===== src/rtl/eth_pkt_gen_512.sv =====
// Synthetic Ethernet frame source for the 100G MAC TX AXI-Stream port; first beat appears one cycle after i_start.
// Beats hold stable while tready is low. Optional macro PKT_GEN_TIMESTAMP_EN puts a cycle-count stamp in bytes 18-21.
module eth_pkt_gen_512 #(
  parameter logic [47:0] P_DST_MAC  = 48'hFFFF_FFFF_FFFF,
  parameter logic [47:0] P_SRC_MAC  = 48'h0000_0A35_0001,
  parameter logic [15:0] P_ETH_TYPE = 16'h88B5,
  parameter int unsigned P_MIN_LEN  = 60,
  parameter int unsigned P_MAX_LEN  = 9600
) (
  input  logic         i_clk,
  input  logic         i_rst,
  input  logic         i_start,
  input  logic         i_stop,
  input  logic [15:0]  i_pkt_len,
  input  logic [31:0]  i_pkt_num,
  input  logic [7:0]   i_gap,
  output logic [511:0] o_axis_tdata,
  output logic [63:0]  o_axis_tkeep,
  output logic         o_axis_tvalid,
  output logic         o_axis_tlast,
  input  logic         i_axis_tready,
  output logic         o_busy,
  output logic [31:0]  o_tx_cnt
);

  typedef enum logic [1:0] {S_IDLE, S_DATA, S_GAP} state_t;

  localparam logic [15:0] MIN_L = 16'(P_MIN_LEN);
  localparam logic [15:0] MAX_L = 16'(P_MAX_LEN);

  state_t      state_q, state_d;
  logic [15:0] len_q, len_d;
  logic [9:0]  last_beat_q, last_beat_d;
  logic [9:0]  beat_q, beat_d;
  logic [31:0] num_q, num_d;
  logic [7:0]  gap_q, gap_d;
  logic [7:0]  gap_cnt_q, gap_cnt_d;
  logic [31:0] seq_q, seq_d;
  logic [31:0] tx_cnt_q, tx_cnt_d;
  logic        stop_q, stop_d;

  logic [15:0] len_clamped;
  logic        hs, eof, count_done;

  assign len_clamped = (i_pkt_len < MIN_L) ? MIN_L :
                       (i_pkt_len > MAX_L) ? MAX_L : i_pkt_len;

  assign o_axis_tvalid = (state_q == S_DATA);
  assign o_axis_tlast  = o_axis_tvalid & (beat_q == last_beat_q);
  assign o_busy        = (state_q != S_IDLE);
  assign o_tx_cnt      = tx_cnt_q;

  assign hs         = o_axis_tvalid & i_axis_tready;
  assign eof        = hs & o_axis_tlast;
  assign count_done = (num_q != 32'd0) && ((tx_cnt_q + 32'd1) == num_q);

  always_comb begin
    state_d     = state_q;
    len_d       = len_q;
    last_beat_d = last_beat_q;
    beat_d      = beat_q;
    num_d       = num_q;
    gap_d       = gap_q;
    gap_cnt_d   = gap_cnt_q;
    seq_d       = seq_q;
    tx_cnt_d    = tx_cnt_q;
    stop_d      = stop_q;
    case (state_q)
      S_IDLE: begin
        if (i_start) begin
          state_d     = S_DATA;
          len_d       = len_clamped;
          last_beat_d = 10'((len_clamped - 16'd1) >> 6);
          num_d       = i_pkt_num;
          gap_d       = i_gap;
          beat_d      = '0;
          seq_d       = '0;
          tx_cnt_d    = '0;
          stop_d      = 1'b0;
        end
      end
      S_DATA: begin
        if (i_stop) stop_d = 1'b1;
        if (hs) beat_d = beat_q + 10'd1;
        if (eof) begin
          beat_d = '0;
          seq_d  = seq_q + 32'd1;
          if (tx_cnt_q != '1) tx_cnt_d = tx_cnt_q + 32'd1;
          // A stop arriving together with the final handshake still wins.
          if (stop_q || i_stop || count_done) begin
            state_d = S_IDLE;
            stop_d  = 1'b0;
          end else if (gap_q != 8'd0) begin
            state_d   = S_GAP;
            gap_cnt_d = gap_q;
          end
        end
      end
      S_GAP: begin
        if (i_stop || stop_q) begin
          state_d = S_IDLE;
          stop_d  = 1'b0;
        end else if (gap_cnt_q == 8'd1) begin
          state_d = S_DATA;
        end else begin
          gap_cnt_d = gap_cnt_q - 8'd1;
        end
      end
      default: state_d = S_IDLE;
    endcase
  end

  always_ff @(posedge i_clk or posedge i_rst) begin
    if (i_rst) begin
      state_q     <= S_IDLE;
      len_q       <= '0;
      last_beat_q <= '0;
      beat_q      <= '0;
      num_q       <= '0;
      gap_q       <= '0;
      gap_cnt_q   <= '0;
      seq_q       <= '0;
      tx_cnt_q    <= '0;
      stop_q      <= 1'b0;
    end else begin
      state_q     <= state_d;
      len_q       <= len_d;
      last_beat_q <= last_beat_d;
      beat_q      <= beat_d;
      num_q       <= num_d;
      gap_q       <= gap_d;
      gap_cnt_q   <= gap_cnt_d;
      seq_q       <= seq_d;
      tx_cnt_q    <= tx_cnt_d;
      stop_q      <= stop_d;
    end
  end

`ifdef PKT_GEN_TIMESTAMP_EN
  localparam int HDR_BYTES = 22;
  logic [31:0] ts_cnt_q, ts_q;
  logic [HDR_BYTES*8-1:0] hdr;

  // Stamp holds the counter value seen on the cycle the first beat is first presented.
  always_ff @(posedge i_clk or posedge i_rst) begin
    if (i_rst) begin
      ts_cnt_q <= '0;
      ts_q     <= '0;
    end else begin
      ts_cnt_q <= ts_cnt_q + 32'd1;
      if (state_d == S_DATA && (state_q != S_DATA || eof)) ts_q <= ts_cnt_q + 32'd1;
    end
  end
  assign hdr = {P_DST_MAC, P_SRC_MAC, P_ETH_TYPE, seq_q, ts_q};
`else
  localparam int HDR_BYTES = 18;
  logic [HDR_BYTES*8-1:0] hdr;
  assign hdr = {P_DST_MAC, P_SRC_MAC, P_ETH_TYPE, seq_q};
`endif

  // Header bytes only ever fall in beat 0, so each lane picks from a fixed header slice.
  for (genvar g = 0; g < 64; g++) begin : g_byte
    logic [15:0] b;
    logic [7:0]  v;
    assign b = {beat_q, 6'(g)};
    if (g < HDR_BYTES) begin : g_hdr
      assign v = (beat_q == 10'd0) ? hdr[8*(HDR_BYTES-1-g) +: 8] : b[7:0];
    end else begin : g_pat
      assign v = b[7:0];
    end
    assign o_axis_tkeep[g]        = o_axis_tvalid & (b < len_q);
    assign o_axis_tdata[8*g +: 8] = o_axis_tkeep[g] ? v : 8'h00;
  end

endmodule


===== config.mk =====
export PLATFORM = ihp-sg13g2
export DESIGN_NAME = eth_pkt_gen_512
export DESIGN_NICKNAME = d
export VERILOG_FILES = /design/src/rtl/eth_pkt_gen_512.sv
export SDC_FILE = /design/constraint.sdc
export NUM_CORES = 1
export LEC_CHECK = 0
export BUFFER_PORTS_ARGS = -buffer_cell sg13g2_buf_2
export CAP_MARGIN = 40
export CORE_AREA = 18 18 230 233
export CTS_CLUSTER_SIZE = 7
export DETAILED_ROUTE_END_ITERATION = 10
export DIE_AREA = 0 0 248 251
export PLACE_DENSITY = 0.82
export SLEW_MARGIN = 20
export SYNTH_ARGS = -nofsm -noshare
export SYNTH_HDL_FRONTEND = slang
export SYNTH_SLANG_ARGS = --single-unit

===== constraint.sdc =====
create_clock -name i_clk -period 3.59 [get_ports i_clk]
set_input_delay 0.5385 -clock i_clk [delete_from_list [all_inputs] [get_ports i_clk]]
set_output_delay 0.5385 -clock i_clk [all_outputs]
set_load 0.005 [all_outputs]

; ---- Word-level counts from Yosys, hierarchy flattened
; Cells that the tools add are included.
[word_totals]
output_inout_bits = 611
word_cells = 296
ff_bits = 151
[op_classes]
bitwise_logic = 67
mux = 113
n_addsub = 5
eq_ne = 17
reduce_logical = 18
magnitude_cmp = 66
[ops]
columns = operator, n
row1 = < comparator 16 bit, 64
row2 = two-way mux 8 bit, 87
row3 = two-way mux 32 bit, 4
row4 = one-hot mux 32 bit (2 select lines), 2
row5 = AND 1 bit, 67
row6 = "adder 32 x 1 -> 32 bit, second input constant", 2
row7 = equality test 32 bit, 1
row8 = two-way mux 16 bit, 2
row9 = "inequality test 32 bit, second input constant", 1
row10 = nonzero test 32 bit, 1
row11 = two-way mux 10 bit, 3
row12 = one-hot mux 10 bit (2 select lines), 1
row13 = "greater-than comparator 16 x 14 -> 1 bit, second input constant", 1
row14 = "< comparator 16 x 6 -> 1 bit, second input constant", 1
row15 = one-hot mux 8 bit (2 select lines), 1
row16 = "subtractor 16 x 1 -> 16 bit, second input constant", 1
row17 = two-way mux 2 bit, 6
row18 = "adder 10 x 1 -> 10 bit, second input constant", 1
row19 = equality test 10 bit, 1
row20 = logical NOT 10 bit, 1
row21 = "inequality test 2 bit, second input constant", 5
row22 = AND reduction 3 bit, 3
row23 = "equality test 8 x 1 -> 1 bit, second input constant", 1
row24 = AND reduction 4 bit, 2
row25 = other kinds (17), 27

; ---- Logic depth before layout (Yosys ltp)
; Gate-level depths: netlist (run 1).
[depth]
ltp_word = 7
depth_mapped = 15
ltp_nobuf = 11

; ---- Worst setup path before layout (run 1)
; OpenSTA, ideal clock, no wires.
[synth_timing]
kind = register to output
startpoint = reg beat_q[4]
endpoint = out o_axis_tdata[234]
t_required_ns = 3.052
setup_slack_ns = 1.336
t_arrival_ns = 1.716
path_stages_with_launch = 16
path_cell_list = dfrbpq_1 > buf_4 > xor2_1 > nor3_1 > a221oi_1 > o21ai_1 > nand3_1 > nand3_1 > buf_4 > inv_1 > a21oi_2 > buf_2 > buf_2 > buf_4 > a21oi_1 > buf_1
[synth_between]
elab_chain_len = 3
[synth_rtl]
columns = item, line_no
row1 = start: declaration, 34  ; logic [9:0] beat_q, beat_d;
row2 = start signal: assignment, 129  ; beat_q <= beat_d;
row3 = < comparator 16 bit, 171  ; assign o_axis_tkeep[g] = o_axis_tvalid & (b < len_q);
row4 = AND 1 bit, 171
row5 = two-way mux 8 bit, 172  ; assign o_axis_tdata[8*g +: 8] = o_axis_tkeep[g] ? v : 8'h00;
row6 = end: declaration, 17  ; output logic [511:0] o_axis_tdata,
; No other way between the ends.

; ---- Worst setup path in the final report (run 1)
[layout_timing]
startpoint = reg beat_q[4]
endpoint = out o_axis_tdata[27]
[layout_between]
elab_chain_len = 3
word_cells_on_any_way = 5
classes_between = order compare (1) / mux (2) / bitwise (1) / reduce/logical (1)
[layout_rtl]
columns = item, line_no
row1 = < comparator 16 bit / logical NOT 10 bit (equally long branches), "171, 167"
row2 = AND 1 bit / two-way mux 8 bit (equally long branches), "171, 167"
row3 = two-way mux 8 bit (*), 172
; Every way passes the cells marked *; elsewhere a longest branch is shown, timed or not.

==> results of run 1 <==
[placed cells by master (no fill, tap or decap), types with 13 or more instances in the layout]
master,instances
a21o_1,22
a21oi_1,114
a22oi_1,18
and2_1,120
and4_1,13
buf_1,120
buf_16,16
buf_2,529
buf_8,33
dfrbpq_1,147
inv_1,68
mux2_1,52
nand2_1,113
nand2b_1,25
nand3_1,46
nand4_1,32
nor2_1,141
nor2b_1,27
nor3_1,24
nor4_1,25
o21ai_1,150
tielo,143
xnor2_1,41
xor2_1,28
[kinds of logic (layout without fill, tap and decap cells)]
group	after synthesis	in the layout	synth area share [%]
multiplexers	52	52	4.35
flip-flops	147	147	33.2
AO/OA/AOI/OAI	311	311	13.7
XOR/XNOR	69	69	4.62
AND/OR/NAND/NOR	611	611	25.0
other	1	143	0.0335
buffers and inverters	547	767	19.1
[worst min-delay path, delay by kind of cell, from the launching register on]
family	cells	cell delay [ns]
AO/OA/AOI/OAI	1	0.04
flip-flops	1	0.18
AND/OR/NAND/NOR	1	0.04
[flip-flops by register name (all words and copies together) (netlist names)]
register	count
state_q	2
seq_q	32
gap_cnt_q	8
len_q	14
stop_q	1
beat_q	10
num_q	32
last_beat_q	8
o_tx_cnt	32
gap_q	8
[routing by layer]
layer / share of wire, % / vias up
Metal5: 0.46 / -
Metal4: 8.0 / 23
Metal3: 43 / 642
Metal2: 48 / 6164
Metal1: - / 6065
[power groups by stage]
| stage | logic [mW] | registers, mW | clock network (mW) |
|---|---|---|---|
| 2_1_floorplan | 3.57 | 2.88 | 0 |
| 3_3_place_gp | 7.27 | 3.00 | 0 |
| 3_5_place_dp | 7.36 | 3.01 | 0 |
| 4_1_cts | 7.40 | 3.00 | 1.93 |
| 5_1_grt | 7.97 | 3.04 | 2.01 |
| 6_report | 7.51 | 3.00 | 1.92 |
[final timing paths]
path / depth (start not counted) / endpoint
min reg2reg: 2 / last_beat_q[6]$_DFFE_PP0P_
max in group asynchronous: 6 / num_q[15]$_DFFE_PP0P_
min in group asynchronous: 2 / len_q[10]$_DFFE_PP0P_
max: 13 / o_axis_tdata[27]
min: 2 / last_beat_q[6]$_DFFE_PP0P_
max reg2reg: 11 / o_tx_cnt[9]$_DFFE_PP0P_
[final cells by class]
type / count / area, um2 / area share [%]
tie: 143 / 1040 / 3.97
sequential: 147 / 7200 / 27.6
multi-input combinational: 1043 / 10300 / 39.6
clock inverter: 13 / 70.8 / 0.271
inverter: 56 / 307 / 1.17
clock buffer: 49 / 1500 / 5.76
timing repair buffer: 649 / 5670 / 21.7
[metrics by stage]
| stage | instance area (um2) | power (mW) | setup slack (ns) | hold WS (ns) | instances |
|---|---|---|---|---|---|
| 5_1_grt | 26100 | 13.0 | 0.233 | 0.307 | 2100 |
| 4_1_cts | 26100 | 12.3 | 0.508 | 0.297 | 2100 |
| 2_1_floorplan | 22700 | 6.45 | 0.338 | 0.269 | 1880 |
| 3_5_place_dp | 24600 | 10.4 | 0.915 | 0.276 | 2038 |
| 3_3_place_gp | 24600 | 10.3 | 0.983 | 0.273 | 2038 |
| 6_report | 26100 | 12.4 | 0.451 | 0.300 | 2100 |
==> flow_metrics.tcl, run 1 <==
set metrics [dict create \
    metal4WireLength_um 5610 \
    drv_fanout 1 \
    rows 56 \
    grt_usage_pct 13.9 \
    p_leak_nw 1330 \
    p_per_area_nw_per_um2 476 \
    ys_ff_latch 147 \
    clkSlewWorstSetupHoldPaths_ns 0.03 \
    dp_hpwl_um 58700 \
    grtUsagemetal2_pct 34.5 \
    hold_start "last_beat_q[6]$_DFFE_PP0P_" \
    drtPass1Iterations 5 \
    cts_root_buffer "buf_8" \
    drt-initial-drc-count 1023 \
    gp_congestion 0.637 \
    synth_cells 1738 \
    die_h_um 251 \
    r2r_slack_ns 1.07 \
    critPathLaunch "beat_q[4]$_DFFE_PP0P_" \
    slowest_delay_ns 0.24 \
    synth_top_area_share_pct 33.2 \
    swShare_pct 40.6 \
    post_drt_wl_per_cell_um 33.3 \
    clock_skew_ns 0.0101 \
    p_sw_mw 5.05 \
    n_antenna_cell 0 \
    drive_above_1_share_pct 28.2 \
    synthTopCellsByArea "dfrbpq_1 (33%), buf_1 (15%), o21ai_1 (6.3%)" \
    synthDistinctLibCells 38 \
    drt.antenna.violating_nets 0 \
    clkPwrFrac_pct 15.5 \
    use_metal3_pct 21.1 \
    h-tree-depth 5 \
    combinationalPowerShare_pct 60.4 \
    syn_to_final_growth_pct 20.4 \
    syn_avg_cell_area_um2 12.5 \
    post-route-util_pct 58.3 \
    clock_path_buffers 3 \
    vias_per_cell 6.14 \
    worstPathCellList "xor2_1 > nor3_1 > a221oi_1 > o21ai_1 > nand3_1 > nand3_1 > inv_1 > a21oi_2 > buf_1 > buf_1 > o21ai_1 > and2_1 > buf_2" \
    internal-power_mw 7.38 \
    power_frac_seq_pct 24.1 \
    cp-end-kind "primary output" \
    cts_sinks 147 \
    synth_top_area_cell "dfrbpq_1" \
    finalHoldViolCount 0 \
    post-cts-setup-buffers 0 \
    worst_hold_path_type "reg -> reg" \
    antenna_found_initial 0 \
    metal4_usage_pct 1.79 \
    yosys-top-cells-count "buf_1 (435), o21ai_1 (150), dfrbpq_1 (147)" \
    grt_pass1_wl_um 98100 \
    rsz0062_at_grt "false" \
    numCtsBuffers 49 \
    max_freq_ghz 0.319 \
    drc 0 \
    ir_worst_vdd_v 0.0103 \
    synthesis.area_um2 21700 \
    clock_latency_ns 0.37 \
    routed_wl_um 70000 \
    cp_num_buf_inv 4 \
    cp_data_arrival_time_ns 2.60 \
    holdBufCountCts 0 \
    cts_tree "built" \
    die_width_um 248 \
    nNetsFinal 2150 \
    finalCritPeriodShare_pct 87.4 \
    crit_family "simple AND/OR/NAND/NOR gates" \
    well_tap_count 0 \
    yosysMostFrequentCell "buf_1" \
    outcome "finished, violations left" \
    die_area_um2 62200 \
    critPathLaunchType "flop" \
    cap_viol_max_count 0 \
    port-buffer-count 528 \
    cpMaxStageDelayCell "dfrbpq_1" \
    grt_max_degree 17 \
    gr-total-overflow 0 \
    relSlewSlack_pct 77.3 \
    io_pins 672 \
    path_class "reg -> out" \
    routed-wl-metal3_um 30200 \
    yosysSeqAreaShare_pct 33.2 \
    maxSlewViolCount 0 \
    metal2_length_um 33800 \
    cts_resized 0 \
    timing.setup.tns_ns 0 \
    cp_max_fo 8 \
    violations "max-fanout violations" \
    busiest_layer "Metal2" \
    synth-main-ff-cell "dfrbpq_1" \
    start_util_pct 48.4 \
    yosys_warnings 1 \
    vias 12894 \
    critPathRequiredTime_ns 3.05 \
    max_slew.worst_pin.slew_ns 0.569 \
    r2r_start "o_tx_cnt[6]$_DFFE_PP0P_" \
    fp.coreArea_um2 44800 \
    fill_cells 2505 \
    setup_violations 0 \
    grt_pass1_vias 12137 \
    layout_min_cycle_time_ns 3.14 \
]
No activity file was read; power rests on OpenSTA's default activity.
==> run 2: changes to the inputs <==
--- a/config.mk
+++ b/config.mk
@@ -5,13 +5,13 @@
 export SDC_FILE = /design/constraint.sdc
 export NUM_CORES = 1
 export LEC_CHECK = 0
+export ABC_AREA = 1
 export BUFFER_PORTS_ARGS = -buffer_cell sg13g2_buf_2
 export CAP_MARGIN = 40
-export CORE_AREA = 18 18 230 233
+export CORE_AREA = 18 18 230 318
 export CTS_CLUSTER_SIZE = 7
 export DETAILED_ROUTE_END_ITERATION = 10
-export DIE_AREA = 0 0 248 251
-export PLACE_DENSITY = 0.82
+export DIE_AREA = 0 0 248 336
 export SLEW_MARGIN = 20
 export SYNTH_ARGS = -nofsm -noshare
 export SYNTH_HDL_FRONTEND = slang
==> flow_metrics.tcl, run 2 <==
set metrics [dict create \
    outcome "finished, violations left" \
    violations "max-fanout violations" \
    cp_max_fo 8 \
    vias_per_cell 5.64 \
    whs_ns 0.285 \
    stdcell_count 2165 \
    clkPwrFrac_pct 22.9 \
    synthesis.area_um2 19900 \
    cp_data_arrival_time_ns 3.55 \
    yosys.area_share.simple_pct 26.6 \
    grtUsagemetal2_pct 26.3 \
    h-tree-depth 5 \
    dp_hpwl_um 61300 \
    grt_pass1_vias 11593 \
    io_pins 672 \
    relSlewSlack_pct 75.2 \
    cp-endpoint "o_tx_cnt[3]$_DFFE_PP0P_" \
    gp_congestion 0.658 \
    n_antenna_cell 0 \
    grt_max_degree 17 \
    busiest_layer "Metal2" \
    clock_latency_ns 0.28 \
    rr_worst_depth 18 \
    syn_avg_cell_area_um2 11.5 \
    grt_pass1_wl_um 98700 \
    synthDistinctLibCells 33 \
    max_slew.worst_pin.slew_ns 0.623 \
    drt-initial-drc-count 770 \
    maxSlewViolCount 0 \
    path_class "reg -> reg" \
    combinationalPowerShare_pct 50.8 \
    cap_viol_max_count 0 \
    drc 0 \
    numCtsBuffers 49 \
    ys_ff_latch 147 \
    synth_cells 1729 \
    synthXorXnorAreaFrac_pct 2.55 \
    drv_fanout 1 \
    synth_comb_area_leader "simple AND/OR/NAND/NOR gates" \
    gr-total-overflow 0 \
    max_freq_ghz 0.294 \
    ir_worst_vdd_v 0.00781 \
    die_width_um 248 \
    yosys-top-cells-count "buf_1 (397), nor2_1 (275), inv_1 (226)" \
    synth_top_area_share_pct 36.2 \
    routed_wl_um 71600 \
    finalHoldViolCount 0 \
    yosysSeqAreaShare_pct 36.2 \
    dp_cells 2089 \
    clock_path_buffers 3 \
    metal4_usage_pct 1.96 \
    syn_to_final_growth_pct 29.8 \
    cts_sinks 147 \
    slowest_delay_ns 0.37 \
    synth.area.mux_share_pct 2.55 \
    rsz0062_at_grt "true" \
    r2r_end "o_tx_cnt[3]$_DFFE_PP0P_" \
    synth_compound_area_share_pct 10.7 \
    synth-main-ff-cell "dfrbpq_1" \
    finalCritPeriodShare_pct 94.6 \
    clkSlewWorstSetupHoldPaths_ns 0.02 \
    path_depth 18 \
    yosysMostFrequentCell "buf_1" \
    synth_top_area_cell "dfrbpq_1" \
    p_per_area_nw_per_um2 453 \
    crit_family "simple AND/OR/NAND/NOR gates" \
    cp_num_buf_inv 4 \
    p_sw_mw 4.50 \
    well_tap_count 0 \
    final_cell_mix "buf_2 (531), nor2_1 (274), inv_1 (237)" \
    post_drt_wl_per_cell_um 33.1 \
    die_h_um 336 \
    critPathLaunchType "flop" \
    drtPass1Iterations 5 \
    worst_hold_path_type "reg -> reg" \
    antenna_found_initial 0 \
    vias 12204 \
    nNetsFinal 2215 \
    internal-power_mw 7.22 \
    p_leak_nw 2460 \
    critPathLaunch "o_tx_cnt[1]$_DFFE_PP0P_" \
    cpMostUsedCell "nor3_2" \
    setup_violations 0 \
    layout_min_cycle_time_ns 3.40 \
    rows 79 \
    use_metal3_pct 15.9 \
    worstPathCellList "nand3_1 > nor3_2 > nand4_1 > nor3_2 > nand4_1 > buf_2 > nor3_2 > nand4_1 > nor3_2 > nand4_1 > nor3_2 > nand3_1 > buf_4 > inv_2 > nand3_1 > o21ai_1 > buf_1 > o21ai_1" \
    cts_tree "built" \
    finalPower_mw 11.7 \
    cpMaxStageDelayCell "o21ai_1" \
    grt_usage_pct 10.7 \
    die_area_um2 83300 \
    final_common_cell "buf_2" \
    swShare_pct 38.4 \
    cts_root_buffer "buf_16" \
    yosys_warnings 1 \
    r2r_slack_ns 0.19 \
    drive_above_1_share_pct 27.8 \
    port-buffer-count 528 \
    fp.coreArea_um2 63200 \
    drt.antenna.violating_nets 0 \
    cp-end-kind "flop" \
    start_util_pct 31.5 \
    holdBufCountCts 0 \
    critPathRequiredTime_ns 3.75 \
    power_frac_seq_pct 26.2 \
    synthTopCellsByArea "dfrbpq_1 (36%), buf_1 (14%), nor2_1 (10%)" \
    r2r_start "o_tx_cnt[1]$_DFFE_PP0P_" \
    clock_skew_ns 0.00407 \
]
==> run 2: cell count changes in the layout (fill, tap and decap cells not counted), sizes merged, moves of 21 or more <==
cell,change
inv,+172
nor2,+133
and2,-113
nand2,+74
o21ai,-46
nor3,+29
mux2,-24
a21oi,-21
==> run 2: worst min path at each step <==
stage / end / depth (start not counted) / startpoint
floorplan: seq_q[31]$_DFFE_PP0P_ / 1 / seq_q[31]$_DFFE_PP0P_
global placement: stop_q$_DFFE_PP0P_ / 2 / stop_q$_DFFE_PP0P_
detailed placement: seq_q[3]$_DFFE_PP0P_ / 2 / seq_q[3]$_DFFE_PP0P_
CTS: stop_q$_DFFE_PP0P_ / 2 / stop_q$_DFFE_PP0P_
global route: stop_q$_DFFE_PP0P_ / 2 / stop_q$_DFFE_PP0P_
finish: stop_q$_DFFE_PP0P_ / 2 / stop_q$_DFFE_PP0P_
==> run 2: area by class of cell <==
| class | count | area [um2] |
|---|---|---|
| clock inverter | 13 | 70.8 |
| tie | 143 | 1040 |
| fill | 4125 | 37400 |
| multi-input combinational | 949 | 8490 |
| sequential | 147 | 7200 |
| clock buffer | 49 | 2220 |
| timing repair buffer | 636 | 5590 |
| inverter | 228 | 1250 |
==> run 2: cell families after synthesis <==
kind of cell           count (synthesis)
other                                  1
flip-flops                           147
AND/OR/NAND/NOR                      658
AO/OA/AOI/OAI                        228
buffers and inverters                632
multiplexers                          28
XOR/XNOR                              35
==> run 2: worst register-to-register path: stages (launching register included) <==
cell and delay [ns]:
dfrbpq_1 0.24, nand3_1 0.15, nor3_2 0.16, nand4_1 0.23, nor3_2 0.20, nand4_1 0.14
buf_2 0.12, nor3_2 0.14, nand4_1 0.17, nor3_2 0.18, nand4_1 0.20, nor3_2 0.22
nand3_1 0.13, buf_4 0.10, inv_2 0.03, nand3_1 0.13, o21ai_1 0.37, buf_1 0.28
o21ai_1 0.10
==> run 2: repair_timing <==
action,CTS,global route
gates resized for setup,0,9
hold endpoints to repair,0,0
setup buffers,0,14
setup endpoints to repair,0,83
==> run 2: per-stage QoR <==
stage / setup TNS (ns) / utilization, % / instance area (um2) / setup slack [ns]
floorplan: 0 / - / 20900 / 0.338
global placement: 0 / 37.0 / 23400 / 0.220
detailed placement: 0 / 37.0 / 23400 / 0.0942
CTS: 0 / 40.7 / 25700 / 0.0465
global route: -0.0971 / 40.9 / 25900 / -0.0203
finish: 0 / 40.9 / 25900 / 0.193
==> run 2: per-layer routing <==
metal,vias to the layer above,wire (um),part of all wire [%]
Metal4,10,5700,8.0
Metal5,-,118,0.16
Metal2,5731,34600,48
Metal1,5976,-,-
Metal3,487,31200,44
==> run 2: power by group through the flow <==
stage / clock [mW] / combinational (mW) / sequential, mW
finish: 2.69 / 5.96 / 3.07
detailed placement: 0 / 5.84 / 3.09
CTS: 2.71 / 5.87 / 3.08
global route: 2.79 / 6.39 / 3.12
floorplan: 0 / 2.78 / 2.99
global placement: 0 / 5.83 / 3.08
==> run 3: changes to the inputs <==
--- a/config.mk
+++ b/config.mk
@@ -5,13 +5,12 @@
 export SDC_FILE = /design/constraint.sdc
 export NUM_CORES = 1
 export LEC_CHECK = 0
-export ABC_AREA = 1
 export BUFFER_PORTS_ARGS = -buffer_cell sg13g2_buf_2
 export CAP_MARGIN = 40
-export CORE_AREA = 18 18 230 318
+export CORE_AREA = 18 18 240 331
 export CTS_CLUSTER_SIZE = 7
 export DETAILED_ROUTE_END_ITERATION = 10
-export DIE_AREA = 0 0 248 336
+export DIE_AREA = 0 0 258 349
 export SLEW_MARGIN = 20
 export SYNTH_ARGS = -nofsm -noshare
 export SYNTH_HDL_FRONTEND = slang
==> flow_metrics.tcl, run 3 (same netlist as run 1, synthesis figures left out) <==
set metrics [dict create \
    cts_root_buffer "buf_16" \
    max_freq_ghz 0.320 \
    cp-end-kind "primary output" \
    swShare_pct 39.1 \
    drive_above_1_share_pct 28.3 \
    area.sequential_um2 7200 \
    vias_per_cell 6.04 \
    multi_input_area_um2 10300 \
    die_width_um 258 \
    critPathLaunchType "flop" \
    dp_hpwl_um 62400 \
    rr_worst_depth 10 \
    fp.coreArea_um2 68700 \
    final_cell_mix "buf_2 (530), o21ai_1 (150), dfrbpq_1 (147)" \
    layout_min_cycle_time_ns 3.12 \
    cp_data_arrival_time_ns 2.58 \
    cpMostUsedCell "buf_1" \
    outcome "finished, violations left" \
    routed_wl_um 74100 \
    p_leak_nw 2770 \
    cpMaxStageDelayCell "dfrbpq_1" \
    finalCritPeriodShare_pct 87.0 \
    grt_usage_pct 10.1 \
    gp_congestion 0.600 \
    finalPower_mw 13.2 \
    r2r_start "o_tx_cnt[4]$_DFFE_PP0P_" \
    p_sw_mw 5.18 \
    cts_resized 0 \
    nNetsFinal 2150 \
    r2r_end "o_tx_cnt[5]$_DFFE_PP0P_" \
    clock_latency_ns 0.29 \
    grt_max_degree 17 \
    fill_cells 4447 \
    drt.antenna.violating_nets 0 \
    n_antenna_cell 0 \
    power_frac_seq_pct 22.7 \
    combinationalPowerShare_pct 56.9 \
    critPathRequiredTime_ns 3.05 \
    well_tap_count 0 \
    start_util_pct 31.6 \
    p_per_area_nw_per_um2 493 \
    worst_hold_path_type "reg -> reg" \
    clkPwrFrac_pct 20.4 \
    violations "max-fanout violations" \
    grt_pass1_wl_um 101000 \
    metal4WireLength_um 4620 \
    drt-initial-drc-count 992 \
    numCtsBuffers 49 \
    dp_slack_ns 0.869 \
    cp_max_fo 8 \
    max_slew.worst_pin.slew_ns 0.684 \
    die_h_um 349 \
    timing.setup.tns_ns 0 \
    gr-total-overflow 0 \
    critPathLaunch "beat_q[4]$_DFFE_PP0P_" \
    metal2_length_um 37100 \
    grt_pass1_vias 12055 \
    vias 12693 \
    cts_sinks 147 \
    drtPass1Iterations 5 \
    ir_worst_vdd_v 0.00509 \
    slowest_delay_ns 0.24 \
    die_area_um2 90000 \
    post-route-util_pct 39.1 \
    path_class "reg -> out" \
    rsz0062_at_grt "false" \
    cts_tree "built" \
    internal-power_mw 8.06 \
    r2r_slack_ns 0.98 \
    relSlewSlack_pct 72.7 \
    cp-endpoint "o_axis_tdata[132]" \
    post-cts-setup-buffers 0 \
    setup_violations 0 \
    final_common_cell "buf_2" \
    port-buffer-count 528 \
    holdBufCountCts 0 \
    drv_fanout 1 \
    clock_skew_ns 0.00740 \
    cap_viol_max_count 0 \
    clock_path_buffers 3 \
    clkSlewWorstSetupHoldPaths_ns 0.02 \
    worstPathCellList "xor2_1 > nor3_1 > a221oi_1 > o21ai_1 > nand3_1 > nand3_1 > inv_1 > a21oi_2 > buf_1 > buf_2 > buf_1 > buf_1 > or2_1 > a21oi_1 > buf_2" \
    fin_ws_ns 0.468 \
    h-tree-depth 5 \
    finalHoldViolCount 0 \
    post_drt_wl_per_cell_um 35.3 \
    syn_to_final_growth_pct 23.7 \
    antenna_found_initial 0 \
    io_pins 672 \
    rows 82 \
    maxSlewViolCount 0 \
    routed-wl-metal3_um 32300 \
    drc 0 \
]
## run 3: cell types whose count changed in the layout (fill, tap and decap cells not counted), moves of 16 or more
| cell | previous run | this run |
|---|---|---|
| a21o_1 | 5 | 22 |
| a21oi_1 | 91 | 114 |
| and2_1 | 7 | 120 |
| inv_1 | 237 | 68 |
| mux2_1 | 28 | 52 |
| nand2_1 | 183 | 113 |
| nand2b_1 | 9 | 25 |
| nor2_1 | 274 | 141 |
| nor3_1 | 50 | 24 |
| o21ai_1 | 104 | 150 |
| xnor2_1 | 22 | 41 |
## run 3: how the worst min path moves through the flow
stage / start / endpoint / slack (ns) / cells after the start
finish: len_q[0]$_DFFE_PP0P_ / len_q[0]$_DFFE_PP0P_ / 0.29 / 2
global route: last_beat_q[6]$_DFFE_PP0P_ / last_beat_q[6]$_DFFE_PP0P_ / 0.31 / 2
CTS: len_q[0]$_DFFE_PP0P_ / len_q[0]$_DFFE_PP0P_ / 0.29 / 2
detailed placement: len_q[0]$_DFFE_PP0P_ / len_q[0]$_DFFE_PP0P_ / 0.28 / 2
global placement: len_q[0]$_DFFE_PP0P_ / len_q[0]$_DFFE_PP0P_ / 0.28 / 2
floorplan: len_q[0]$_DFFE_PP0P_ / len_q[0]$_DFFE_PP0P_ / 0.27 / 2
## run 3: layout make-up
type	instances	area share, %
multi-input cells	1043	38.5
inverters	56	1.14
tie cells	143	3.87
repair buffers	649	21.1
clock inverters	13	0.264
clock buffers	49	8.28
flip-flops and latches	147	26.8
## run 3: power by group through the flow
stage | clock network (mW) | registers, mW | logic, mW
floorplan | 0 | 2.88 | 3.57
global placement | 0 | 3.01 | 7.41
detailed placement | 0 | 3.02 | 7.42
CTS | 2.73 | 3.01 | 7.47
global route | 2.81 | 3.05 | 8.05
finish | 2.71 | 3.00 | 7.53
## run 3: per-layer routing
metal | vias to the layer above | GRT usage, % | share of wire [%]
Metal5 | - | 0 | 0.0014
Metal1 | 6074 | - | -
Metal3 | 467 | 14.6 | 44
Metal2 | 6150 | 25.6 | 50
Metal4 | 2 | 1.23 | 6.2
## run 3: through the flow
stage / instance area (um2) / cells / hold slack (ns)
2_1_floorplan: 22700 / 1880 / 0.269
3_3_place_gp: 24600 / 2038 / 0.279
3_5_place_dp: 24600 / 2038 / 0.283
4_1_cts: 26800 / 2100 / 0.289
5_1_grt: 26800 / 2100 / 0.311
6_report: 26800 / 2100 / 0.286
## run 3: critical path: cells and delay by family (launching register included)
kind	cells	cell delay, ns
buffers and inverters	6	0.88
xor gates and xnor gates	1	0.13
and+or+nand+nor	4	0.60
DFF	1	0.24
AOI/OAI and AO/OA	4	0.43
